$ cat src/rtl/mem_pkg.sv
// Shared memory-subsystem definitions: arbiter state encoding, default
// command timeout and the address-map constants.
package mem_pkg;

    typedef enum logic [1:0] {
        ST_IDLE      = 2'd0,
        ST_ISSUE     = 2'd1,
        ST_WAIT_ACK  = 2'd2,
        ST_WAIT_DATA = 2'd3
    } arb_state_t;

    localparam logic [7:0]  TIMEOUT_DEFAULT = 8'd200;

    localparam logic [15:0] VGA_BASE   = 16'h1000;
    localparam logic [15:0] SDRAM_BASE = 16'h4c00;

endpackage

$ cat src/rtl/sdram_arbiter_rr_grant.sv
// Two-requester picker. With round-robin enabled a contended grant goes to
// the requester that did not win last; otherwise requester 0 always wins.
module rr_grant (
    input  logic clk,
    input  logic rst,
    input  logic req0,
    input  logic req1,
    input  logic rr_en,
    input  logic take,
    output logic pick
);

    logic last_grant;

    // Choose the winner from current requests and the previous winner.
    always_comb begin
        pick = 1'b0;
        if (req0 && req1) begin
            pick = rr_en & ~last_grant;
        end else begin
            pick = ~req0;
        end
    end

    // Remember who won when the grant is actually taken; reset favours port 0.
    always_ff @(posedge clk) begin
        if (rst) begin
            last_grant <= 1'b1;
        end else if (take) begin
            last_grant <= pick;
        end
    end

endmodule

$ cat src/rtl/sdram_arbiter.sv
// Two-port SDRAM arbiter: CPU (port 0) and DMA/video (port 1) share one
// SDRAM controller command interface, with a per-transaction timeout.
module sdram_arbiter
    import mem_pkg::*;
#(
    parameter bit         RR_EN   = 1'b1,
    parameter logic [7:0] TIMEOUT = TIMEOUT_DEFAULT
) (
    input  logic        cpu_clk,
    input  logic        rst,
    input  logic        p0_read,
    input  logic        p0_write,
    input  logic [22:0] p0_addr,
    input  logic [15:0] p0_wdata,
    output logic [15:0] p0_rdata,
    output logic        p0_busy,
    output logic        p0_ready,
    output logic        p0_cack,
    input  logic        p1_read,
    input  logic        p1_write,
    input  logic [22:0] p1_addr,
    input  logic [15:0] p1_wdata,
    output logic [15:0] p1_rdata,
    output logic        p1_busy,
    output logic        p1_ready,
    output logic        p1_cack,
    output logic        sdram_read,
    output logic        sdram_write,
    output logic [22:0] sdram_addr,
    output logic [15:0] sdram_wdata,
    input  logic        sdram_busy,
    input  logic        sdram_ready,
    input  logic        sdram_cack,
    input  logic [31:0] sdram_rdata,
    output logic        err_timeout
);

    arb_state_t  state, state_d;
    logic        gnt, op_read;
    logic [22:0] addr_q;
    logic [15:0] wdata_q;
    logic [7:0]  cnt;
    logic        err_q;
    logic        req0, req1, pick;
    logic        grant_fire, tmo, in_cmd, ack_fire, data_done, abort;
    logic        unused_rdata_hi;

    assign req0            = p0_read | p0_write;
    assign req1            = p1_read | p1_write;
    assign sdram_addr      = addr_q;
    assign sdram_wdata     = wdata_q;
    assign err_timeout     = err_q;
    assign unused_rdata_hi = ^sdram_rdata[31:16];

    rr_grant u_rr_grant (
        .clk   (cpu_clk),
        .rst   (rst),
        .req0  (req0),
        .req1  (req1),
        .rr_en (RR_EN),
        .take  (grant_fire),
        .pick  (pick)
    );

    // State register.
    always_ff @(posedge cpu_clk) begin
        if (rst) begin
            state <= ST_IDLE;
        end else begin
            state <= state_d;
        end
    end

    // Next state plus the command, handshake and busy outputs.
    always_comb begin
        state_d     = state;
        grant_fire  = 1'b0;
        tmo         = 1'b0;
        abort       = 1'b0;
        data_done   = 1'b0;
        in_cmd      = (state == ST_ISSUE) || (state == ST_WAIT_ACK);
        sdram_read  = 1'b0;
        sdram_write = 1'b0;

        if ((state == ST_WAIT_ACK) || (state == ST_WAIT_DATA)) begin
            tmo = (cnt == TIMEOUT - 8'd1);
        end

        unique case (state)
            ST_IDLE: begin
                grant_fire = !sdram_busy && (req0 || req1);
                if (grant_fire) state_d = ST_ISSUE;
            end
            ST_ISSUE: begin
                state_d = ST_WAIT_ACK;
            end
            ST_WAIT_ACK: begin
                if (sdram_cack) begin
                    state_d = op_read ? ST_WAIT_DATA : ST_IDLE;
                end else if (tmo) begin
                    state_d = ST_IDLE;
                    abort   = 1'b1;
                end
            end
            ST_WAIT_DATA: begin
                data_done = sdram_ready || tmo;
                abort     = !sdram_ready && tmo;
                if (data_done) state_d = ST_IDLE;
            end
            default: state_d = ST_IDLE;
        endcase

        // Command drops in the very cycle the controller accepts it.
        if ((state == ST_ISSUE) || ((state == ST_WAIT_ACK) && !sdram_cack)) begin
            sdram_read  = op_read;
            sdram_write = !op_read;
        end

        // Combinational so a requester can drop its request before IDLE re-arbitrates.
        ack_fire = (state == ST_WAIT_ACK) && (sdram_cack || tmo) && !rst;
        p0_cack  = ack_fire && !gnt;
        p1_cack  = ack_fire && gnt;

        p0_busy = sdram_busy || ((state != ST_IDLE) && gnt) || (in_cmd && !gnt);
        p1_busy = sdram_busy || ((state != ST_IDLE) && !gnt) || (in_cmd && gnt);
    end

    // Latch the winning port's request at grant time.
    always_ff @(posedge cpu_clk) begin
        if (rst) begin
            gnt     <= 1'b0;
            op_read <= 1'b0;
            addr_q  <= '0;
            wdata_q <= '0;
        end else if (grant_fire) begin
            gnt     <= pick;
            op_read <= pick ? p1_read : p0_read;
            addr_q  <= pick ? p1_addr : p0_addr;
            wdata_q <= pick ? p1_wdata : p0_wdata;
        end
    end

    // Timeout counter restarts on every state change and counts while waiting.
    always_ff @(posedge cpu_clk) begin
        if (rst) begin
            cnt <= '0;
        end else if (state_d != state) begin
            cnt <= '0;
        end else if ((state == ST_WAIT_ACK) || (state == ST_WAIT_DATA)) begin
            cnt <= cnt + 8'd1;
        end
    end

    // Sticky abort flag.
    always_ff @(posedge cpu_clk) begin
        if (rst) begin
            err_q <= 1'b0;
        end else if (abort) begin
            err_q <= 1'b1;
        end
    end

    // Registered read return; a timed-out read pulses ready but keeps old data.
    always_ff @(posedge cpu_clk) begin
        if (rst) begin
            p0_ready <= 1'b0;
            p1_ready <= 1'b0;
            p0_rdata <= '0;
            p1_rdata <= '0;
        end else begin
            p0_ready <= data_done && !gnt;
            p1_ready <= data_done && gnt;
            if ((state == ST_WAIT_DATA) && sdram_ready && !gnt) p0_rdata <= sdram_rdata[15:0];
            if ((state == ST_WAIT_DATA) && sdram_ready && gnt)  p1_rdata <= sdram_rdata[15:0];
        end
    end

endmodule

$ cat config.mk
export PLATFORM = ihp-sg13g2
export DESIGN_NAME = sdram_arbiter
export DESIGN_NICKNAME = d
export VERILOG_FILES = /design/src/rtl/mem_pkg.sv /design/src/rtl/sdram_arbiter_rr_grant.sv /design/src/rtl/sdram_arbiter.sv
export SDC_FILE = /design/constraint.sdc
export NUM_CORES = 1
export LEC_CHECK = 0
export BUFFER_PORTS_ARGS = -buffer_cell sg13g2_buf_1
export CORE_UTILIZATION = 45
export CTS_CLUSTER_SIZE = 7
export DETAILED_ROUTE_END_ITERATION = 10
export PLACE_DENSITY_LB_ADDON = 0.12
export SKIP_CTS_REPAIR_TIMING = 1
export SLEW_MARGIN = 20
export SYNTH_ARGS = -nofsm -noshare
export SYNTH_HDL_FRONTEND = slang
export SYNTH_HIERARCHICAL = 1
export SYNTH_SLANG_ARGS = --single-unit
$ cat constraint.sdc
create_clock -name cpu_clk -period 0.95 [get_ports cpu_clk]
set_input_delay 0.095 -clock cpu_clk [delete_from_list [all_inputs] [get_ports cpu_clk]]
set_output_delay 0.095 -clock cpu_clk [all_outputs]
set_load 0.01 [all_outputs]
==> flow_metrics.tcl, run 1 <==
set metrics [dict create \
    grt.metal3_usage 0.138 \
    layout_setup_ws_ps -306 \
    first_pass_iters 4 \
    htreeDepth 4 \
    taps 0 \
    synth-seq-cells 87 \
    whs_ps 48.0 \
    place_ws_ps -233 \
    drv_cap 0 \
    vias 4332 \
    synth_top_cell_by_area "dfrbpq_1" \
    cts.sink_count 87 \
    root_buffer "buf_4" \
    dp_hpwl_um 15200 \
    cts_buffer_depth 2 \
    drv_fanout 1 \
    min_period_ps 1260 \
    mostFrequentLayoutCell "buf_1" \
    numCtsBuffers 17 \
    core-area_um2 17000 \
    vias_per_cell 4.97 \
    max-slew-margin-rel 0.895 \
    avgSynthCellArea_um2 17.0 \
    overflow 0 \
    busiest_layer "Metal2" \
    clkTransAtPathRegs_ps 40 \
    use_metal2 0.232 \
    critical_path.startpoint_type "flop" \
    post_drt_wl_per_cell_um 23.5 \
    crit_arrival_ps 1160 \
    grt_pass1_wl_um 28900 \
    critPathKind "reg -> out" \
    worstMarginPinSlew_ps 264 \
    netlist.area_leader.share 0.536 \
    num_rows 34 \
    globalRoutemetal4Util 0 \
    min_path_type "in -> reg" \
    critPathMaxFanout 2 \
    rrSetupSlack_ps -210 \
    hold_viol 0 \
    nFillCells 704 \
    wl_um 20500 \
    finalMaxSlewViolations 0 \
    ir_drop_uv 9930 \
    dieArea_um2 28200 \
    worstSetupEndpointType "output port" \
    die-height_um 168 \
    final.period_utilization 1.32 \
    drc_errors 0 \
    rsz0062_at_grt "yes" \
    final_cell_mix "buf_1, tiehi, dfrbpq_1" \
    ys_top_cells_by_area "dfrbpq_1, mux2_1, nor2_1" \
    status "complete, but fails checks" \
    grtUsageTotal 0.0898 \
    start_util 0.467 \
    grt_start_max_net_pins 17 \
    seq_area_um2 4270 \
    routabilityCongestion 0.572 \
    setup_violations 90 \
    syn_to_final_growth_pct 65.3 \
    layout.nets 977 \
    drt_iter0_drc 199 \
    layout.cells.non_filler 871 \
    max_freq_mhz 796 \
    cellPowerDensity_nw_per_um2 703 \
    final_util 0.772 \
    cts_tree "done" \
    grt_pass1_vias 4474 \
    ys_seq_area_frac 0.536 \
    leakagePower_nw 354 \
    syn-cell-area_um2 7950 \
    die_w_um 168 \
    yosys_warnings 4 \
    pin_count 199 \
    port_buffers 182 \
    synth_cells 468 \
    yosysUniqueCellTypes 34 \
    layout-drive-gt1-share 0.315 \
    violations "max-fanout violations, negative setup slack" \
    antenna_found_initial 0 \
    clk_latency_ps 330 \
    finClkSkew_ps 4.12 \
    detail-route-antenna-nets 0 \
    diodes 0 \
    multi_input_area_um2 4150 \
    dp_cells 794 \
    cp.required_ps 850 \
]
## critical path: stages, from the launching register on
cell and delay (ps):
dfrbpq_2 190, nand4_1 130, buf_1 100, nor4_2 120, o21ai_1 100, nor2_1 80, buf_2 100
## registers in the layout (all words and copies together) (netlist names)
| signal | count |
|---|---|
| cnt | 8 |
| err_timeout | 1 |
| gnt | 1 |
| op_read | 1 |
| p0_rdata | 16 |
| p0_ready | 1 |
| p1_rdata | 16 |
| p1_ready | 1 |
| sdram_addr | 23 |
| sdram_wdata | 16 |
| state | 2 |
| u_rr_grant/last_grant | 1 |
## area by class of cell
class / instances / share of cell area
clock buffer: 23 / 0.0331
clock inverter: 9 / 0.00373
timing repair buffer: 321 / 0.271
multi-input combinational: 341 / 0.316
inverter: 2 / 0.00180
sequential: 87 / 0.325
tie: 88 / 0.0486
## logic make-up (layout without fill, tap and decap cells)
group,count (synthesis),in the layout,share of synthesized area
AND/OR/NAND/NOR,248,248,0.252
other,2,88,0.00183
AO/OA/AOI/OAI,45,45,0.0532
buffers and inverters,38,355,0.0514
multiplexers,40,40,0.0913
XOR/XNOR,8,8,0.0146
flip-flops,87,87,0.536
## synthesized netlist by cell type (all sizes together)
cell	n
nand3	6
nor2b	3
a221oi	1
xor2	6
or3	2
o21ai	4
or2	6
inv	2
dfrbpq	87
tiehi	2
buf	36
mux2	40
and4	2
nor4	2
nand2	74
or4	1
nor3	48
nand2b	6
and3	1
nand3b	1
a21oi	37
nand4	2
and2	2
a22oi	1
a21o	2
xnor2	2
nor2	92
## layer usage
metal / share of wire / vias to the layer above / wire [um]
Metal4: 0.017 / 0 / 344
Metal1: - / 2340 / -
Metal5: 0 / - / 0
Metal3: 0.41 / 61 / 8440
Metal2: 0.57 / 1931 / 11700
## power by group
group / total [W] / internal [W] / switching, W
clock network: 0.00238 / 0.00137 / 0.00101
logic: 0.00158 / 0.000878 / 0.000705
registers: 0.00527 / 0.00518 / 0.0000841
## worst paths after layout
kind | start | to | cells past startpoint
min reg2reg | p1_rdata[5] | p1_rdata[5] | 2
min | p0_addr[22] | sdram_addr[22] | 4
max | cnt[6] | p0_cack | 6
max reg2reg | state[0] | u_rr_grant/last_grant | 9
## metrics by stage
stage | total power [W] | TNS (ps) | area, um2
after floorplan | 0.00587 | -1030 | 8640
after global placement | 0.00630 | -8580 | 10500
after detailed placement | 0.00633 | -8760 | 10600
after CTS | 0.00870 | -6430 | 11000
after global routing | 0.00959 | -16340 | 13100
final | 0.00923 | -10500 | 13100
Power figures use the tool's default switching activity.
==> run 2, diff against run 1 <==
PLACE_DENSITY = 0.87   (was not set)
PLACE_DENSITY_LB_ADDON = not set   (was 0.12)
SLEW_MARGIN = 0   (was 20)
==> flow_metrics.tcl, run 2 (same netlist as run 1, synthesis figures left out) <==
set metrics [dict create \
    die-height_um 168 \
    mostFrequentLayoutCell "buf_1" \
    critical_path.startpoint_type "flop" \
    max_stage_delay_ps 190 \
    drv_fanout 1 \
    wl_metal3_um 8750 \
    cts_buffer_depth 2 \
    min_period_ps 1310 \
    layout.cells.non_filler 850 \
    pin_count 199 \
    wl_um 22400 \
    drt_iter0_drc 263 \
    start_util 0.467 \
    crit_chain "nand4_1 -> buf_2 -> nor4_2 -> o21ai_1 -> nor2_1 -> buf_2" \
    setup_violations 61 \
    numCtsBuffers 17 \
    drc_errors 0 \
    overflow 0 \
    finalMaxSlewViolations 0 \
    detail-route-antenna-nets 0 \
    final_cell_mix "buf_1, tiehi, dfrbpq_1" \
    cpMaxStageDelayCell "dfrbpq_2" \
    ir_drop_uv 16800 \
    largest_reg_flops 23 \
    whs_path_depth 4 \
    max-slew-margin-rel 0.900 \
    max_freq_mhz 765 \
    critPathKind "reg -> out" \
    grtUsageTotal 0.0915 \
    worstMarginPinSlew_ps 251 \
    grt_pass1_wl_um 29500 \
    dr_wl_metal4_um 712 \
    hold_viol 0 \
    root_buffer "buf_4" \
    port_buffers 182 \
    final.period_utilization 1.38 \
    cp.required_ps 850 \
    clkTransAtPathRegs_ps 40 \
    crit_arrival_ps 1210 \
    layout_setup_ws_ps -358 \
    leakagePower_nw 383 \
    vias 4558 \
    vias_per_cell 5.36 \
    layout-drive-gt1-share 0.295 \
    r2r_cells 8 \
    metal2_length_um 13000 \
    cellPowerDensity_nw_per_um2 713 \
    post_drt_wl_per_cell_um 26.4 \
    taps 0 \
    critPathMaxFanout 2 \
    dp_hpwl_um 16000 \
    violations "max-fanout violations, negative setup slack" \
    antenna_found_initial 0 \
    path_common_cell "buf_2" \
    cts_tree "done" \
    finClkSkew_ps 3.71 \
    first_pass_iters 4 \
    worstSetupEndpointType "output port" \
    grt_pass1_vias 4471 \
    dieArea_um2 28200 \
    drv_cap 0 \
    diodes 0 \
    min_path_type "in -> reg" \
    routabilityCongestion 0.619 \
    cts.sink_count 87 \
    grt_start_max_net_pins 17 \
    dp_cells 790 \
    htreeDepth 4 \
    clk_latency_ps 330 \
    core-area_um2 17000 \
    layout.nets 962 \
    status "complete, but fails checks" \
    rsz0062_at_grt "yes" \
    num_rows 34 \
    die_w_um 168 \
    fin_tns_setup_ps -10890 \
    syn_to_final_growth_pct 61.4 \
]
run 2: routing by layer:
layer | vias up | track usage | share of wire
Metal2 | 2142 | 0.240 | 0.58
Metal4 | 0 | 0 | 0.032
Metal5 | - | 0 | 0
Metal1 | 2300 | - | -
Metal3 | 116 | 0.138 | 0.39
run 2: critical path: cells and delay by family, from the launching register on:
| family | cells | cell delay, ps |
|---|---|---|
| compound gates | 1 | 110 |
| buf+inv | 2 | 220 |
| simple gates | 3 | 360 |
| flops | 1 | 190 |
run 2: report_power, final:
part / internal, W / switching (W) / total (W)
clock network: 0.00130 / 0.000988 / 0.00229
logic: 0.000855 / 0.000730 / 0.00159
registers: 0.00518 / 0.0000917 / 0.00528
total: 0.00734 / 0.00181 / 0.00915
run 2: final timing paths:
kind / from / endpoint / slack [ps]
hold / removal: p0_addr[10] / sdram_addr[10] / 50
setup reg to reg: state[1] / u_rr_grant/last_grant / -220
setup / recovery: cnt[6] / p0_cack / -360
hold reg to reg: err_timeout / err_timeout / 290
run 2: cell type report:
type | instances | area, um2
clock buffer | 17 | 392
multi-input combinational | 341 | 4030
tie | 88 | 639
sequential | 87 | 4270
fill | 664 | 4200
clock inverter | 9 | 49.0
inverter | 2 | 39.9
timing repair buffer | 306 | 3410
run 2: per-stage QoR:
stage	cell area, um2	hold slack, ps	util	power [W]	worst slack, ps
6_report	12800	53.3	0.754	0.00915	-358
3_3_place_gp	10400	273	0.611	0.00625	-196
2_1_floorplan	8640	192	-	0.00587	-31.4
4_1_cts	10800	-77.6	0.637	0.00854	-485
5_1_grt	12800	29.6	0.754	0.00946	-523
3_5_place_dp	10400	279	0.611	0.00629	-215
==> run 3, diff against run 2 <==
ABC_AREA = 1   (was not set)
CORE_UTILIZATION = 44   (was 45)
REMOVE_ABC_BUFFERS = 1   (was not set)
SLEW_MARGIN = 20   (was 0)
==> flow_metrics.tcl, run 3 <==
set metrics [dict create \
    status "complete, but fails checks" \
    violations "max-fanout violations, negative setup slack" \
    synth_flop_cell "dfrbpq_1" \
    final_cell_mix "buf_1, a21oi_1, tiehi" \
    first_pass_iters 5 \
    grt_start_max_net_pins 17 \
    yosys_warnings 4 \
    synthXorXnorAreaFrac 0.00767 \
    fin_area_um2 12800 \
    synthMuxAreaShare 0 \
    yosysUniqueCellTypes 21 \
    cellPowerDensity_nw_per_um2 711 \
    worstSetupEndpointType "flop" \
    worstMarginPinSlew_ps 194 \
    clk_latency_ps 330 \
    dp_cells 809 \
    synth_top_cell_by_area "dfrbpq_1" \
    setup_violations 86 \
    placed_cell_area_um2 10400 \
    syn_to_final_growth_pct 68.5 \
    cp.required_ps 1170 \
    grt_pass1_vias 4286 \
    die-height_um 166 \
    numCtsBuffers 17 \
    clkTransAtPathRegs_ps 40 \
    drv_cap 0 \
    routabilityCongestion 0.613 \
    ys_seq_area_frac 0.563 \
    synth_comb_area_leader "compound AO/OA/AOI/OAI gates" \
    synth_common_cells "a21oi_1, dfrbpq_1, o21ai_1, nor2b_1, inv_1" \
    synthSimpleGateAreaFrac 0.123 \
    drv_fanout 1 \
    whs_ps 12.4 \
    min_period_ps 1250 \
    synth_compound_area_frac 0.235 \
    finClkSkew_ps 3.73 \
    final_util 0.761 \
    netlist.area_leader.share 0.563 \
    largest_reg_flops 23 \
    crit_arrival_ps 1470 \
    critPathMaxFanout 3 \
    die_w_um 166 \
    diodes 0 \
    syn-cell-area_um2 7570 \
    layout.nets 1023 \
    core-area_um2 16800 \
    p_total_w 0.00907 \
    start_util 0.451 \
    layout_setup_ws_ps -299 \
    layout.cells.non_filler 911 \
    overflow 0 \
    leakagePower_nw 379 \
    ir_drop_uv 5970 \
    num_rows 34 \
    antenna_found_initial 0 \
    avgSynthCellArea_um2 15.9 \
    synth_cells 476 \
    vias_per_cell 5.43 \
    taps 0 \
    rsz0062_at_grt "yes" \
    mostFrequentLayoutCell "buf_1" \
    cts_buffer_depth 2 \
    min_path_type "in -> reg" \
    final.period_utilization 1.31 \
    drc_errors 0 \
    synth-seq-cells 87 \
    detail-route-antenna-nets 0 \
    hold_viol 0 \
    drt_iter0_drc 351 \
    root_buffer "buf_4" \
    max_freq_mhz 801 \
    finalMaxSlewViolations 0 \
    wl_um 24600 \
    post_drt_wl_per_cell_um 27.0 \
    htreeDepth 4 \
    dp_hpwl_um 14600 \
    synth.most_common_cell "a21oi_1" \
    critical_path.startpoint_type "flop" \
    max-slew-margin-rel 0.923 \
    grt_pass1_wl_um 27200 \
    vias 4951 \
    dieArea_um2 27600 \
    layout-drive-gt1-share 0.188 \
    grtUsageTotal 0.0857 \
    port_buffers 182 \
    cts_tree "done" \
    pin_count 199 \
    cts.sink_count 87 \
    critPathKind "reg -> reg" \
    ys_top_cells_by_area "dfrbpq_1, a21oi_1, o21ai_1" \
]
==> run 3: final timing paths <==
check	from	to	slack, ps	depth (start not counted)
setup / recovery	state[1]	cnt[7]	-300	11
hold reg to reg	p1_rdata[3]	p1_rdata[3]	290	2
setup reg to reg	state[1]	cnt[7]	-300	11
hold / removal	p0_addr[17]	sdram_addr[17]	10	4
==> run 3: per-layer routing <==
metal	routed length (um)	vias up	track usage
Metal1	-	2443	-
Metal2	13400	2278	0.205
Metal3	9680	226	0.144
Metal4	1510	4	0
Metal5	32	-	0
==> run 3: cells by family after synthesis <==
kind of cell | Yosys count
and+or+nand+nor | 106
DFF | 87
AOI/OAI and AO/OA | 196
other | 2
buffers and inverters | 81
xor gates and xnor gates | 4
==> run 3: through the flow <==
step	setup slack, ps	setup TNS, ps
after global placement	-49.6	-1390
after floorplan	-369	-21590
after CTS	-337	-5170
after global routing	-355	-11780
final	-299	-6020
after detailed placement	-130	-3970
==> run 3: area by class of cell <==
type                            count  area (um2)
Timing Repair Buffer              354        4070
Sequential cell                    87        4270
Multi-Input combinational cell    306        3020
Clock buffer                       17         392
Clock inverter                      9        49.0
Tie cell                           88         639
Fill cell                         645        4020
Inverter                           50         321
==> run 3: where the power goes <==
part	internal, W	switching, W
sequential	0.00520	0.0000925
combinational	0.000785	0.000723
clock	0.00130	0.000973
==> run 3: worst max-delay path, cell delays in order (launching register included) <==
cell and delay (ps):
dfrbpq_2 190, buf_8 80, inv_8 20, buf_1 80
nor2_2 80, nand3_1 190, buf_1 120, nor2_1 90
nand3_1 100, nand2_1 50, nand2_1 50, nor2b_1 70
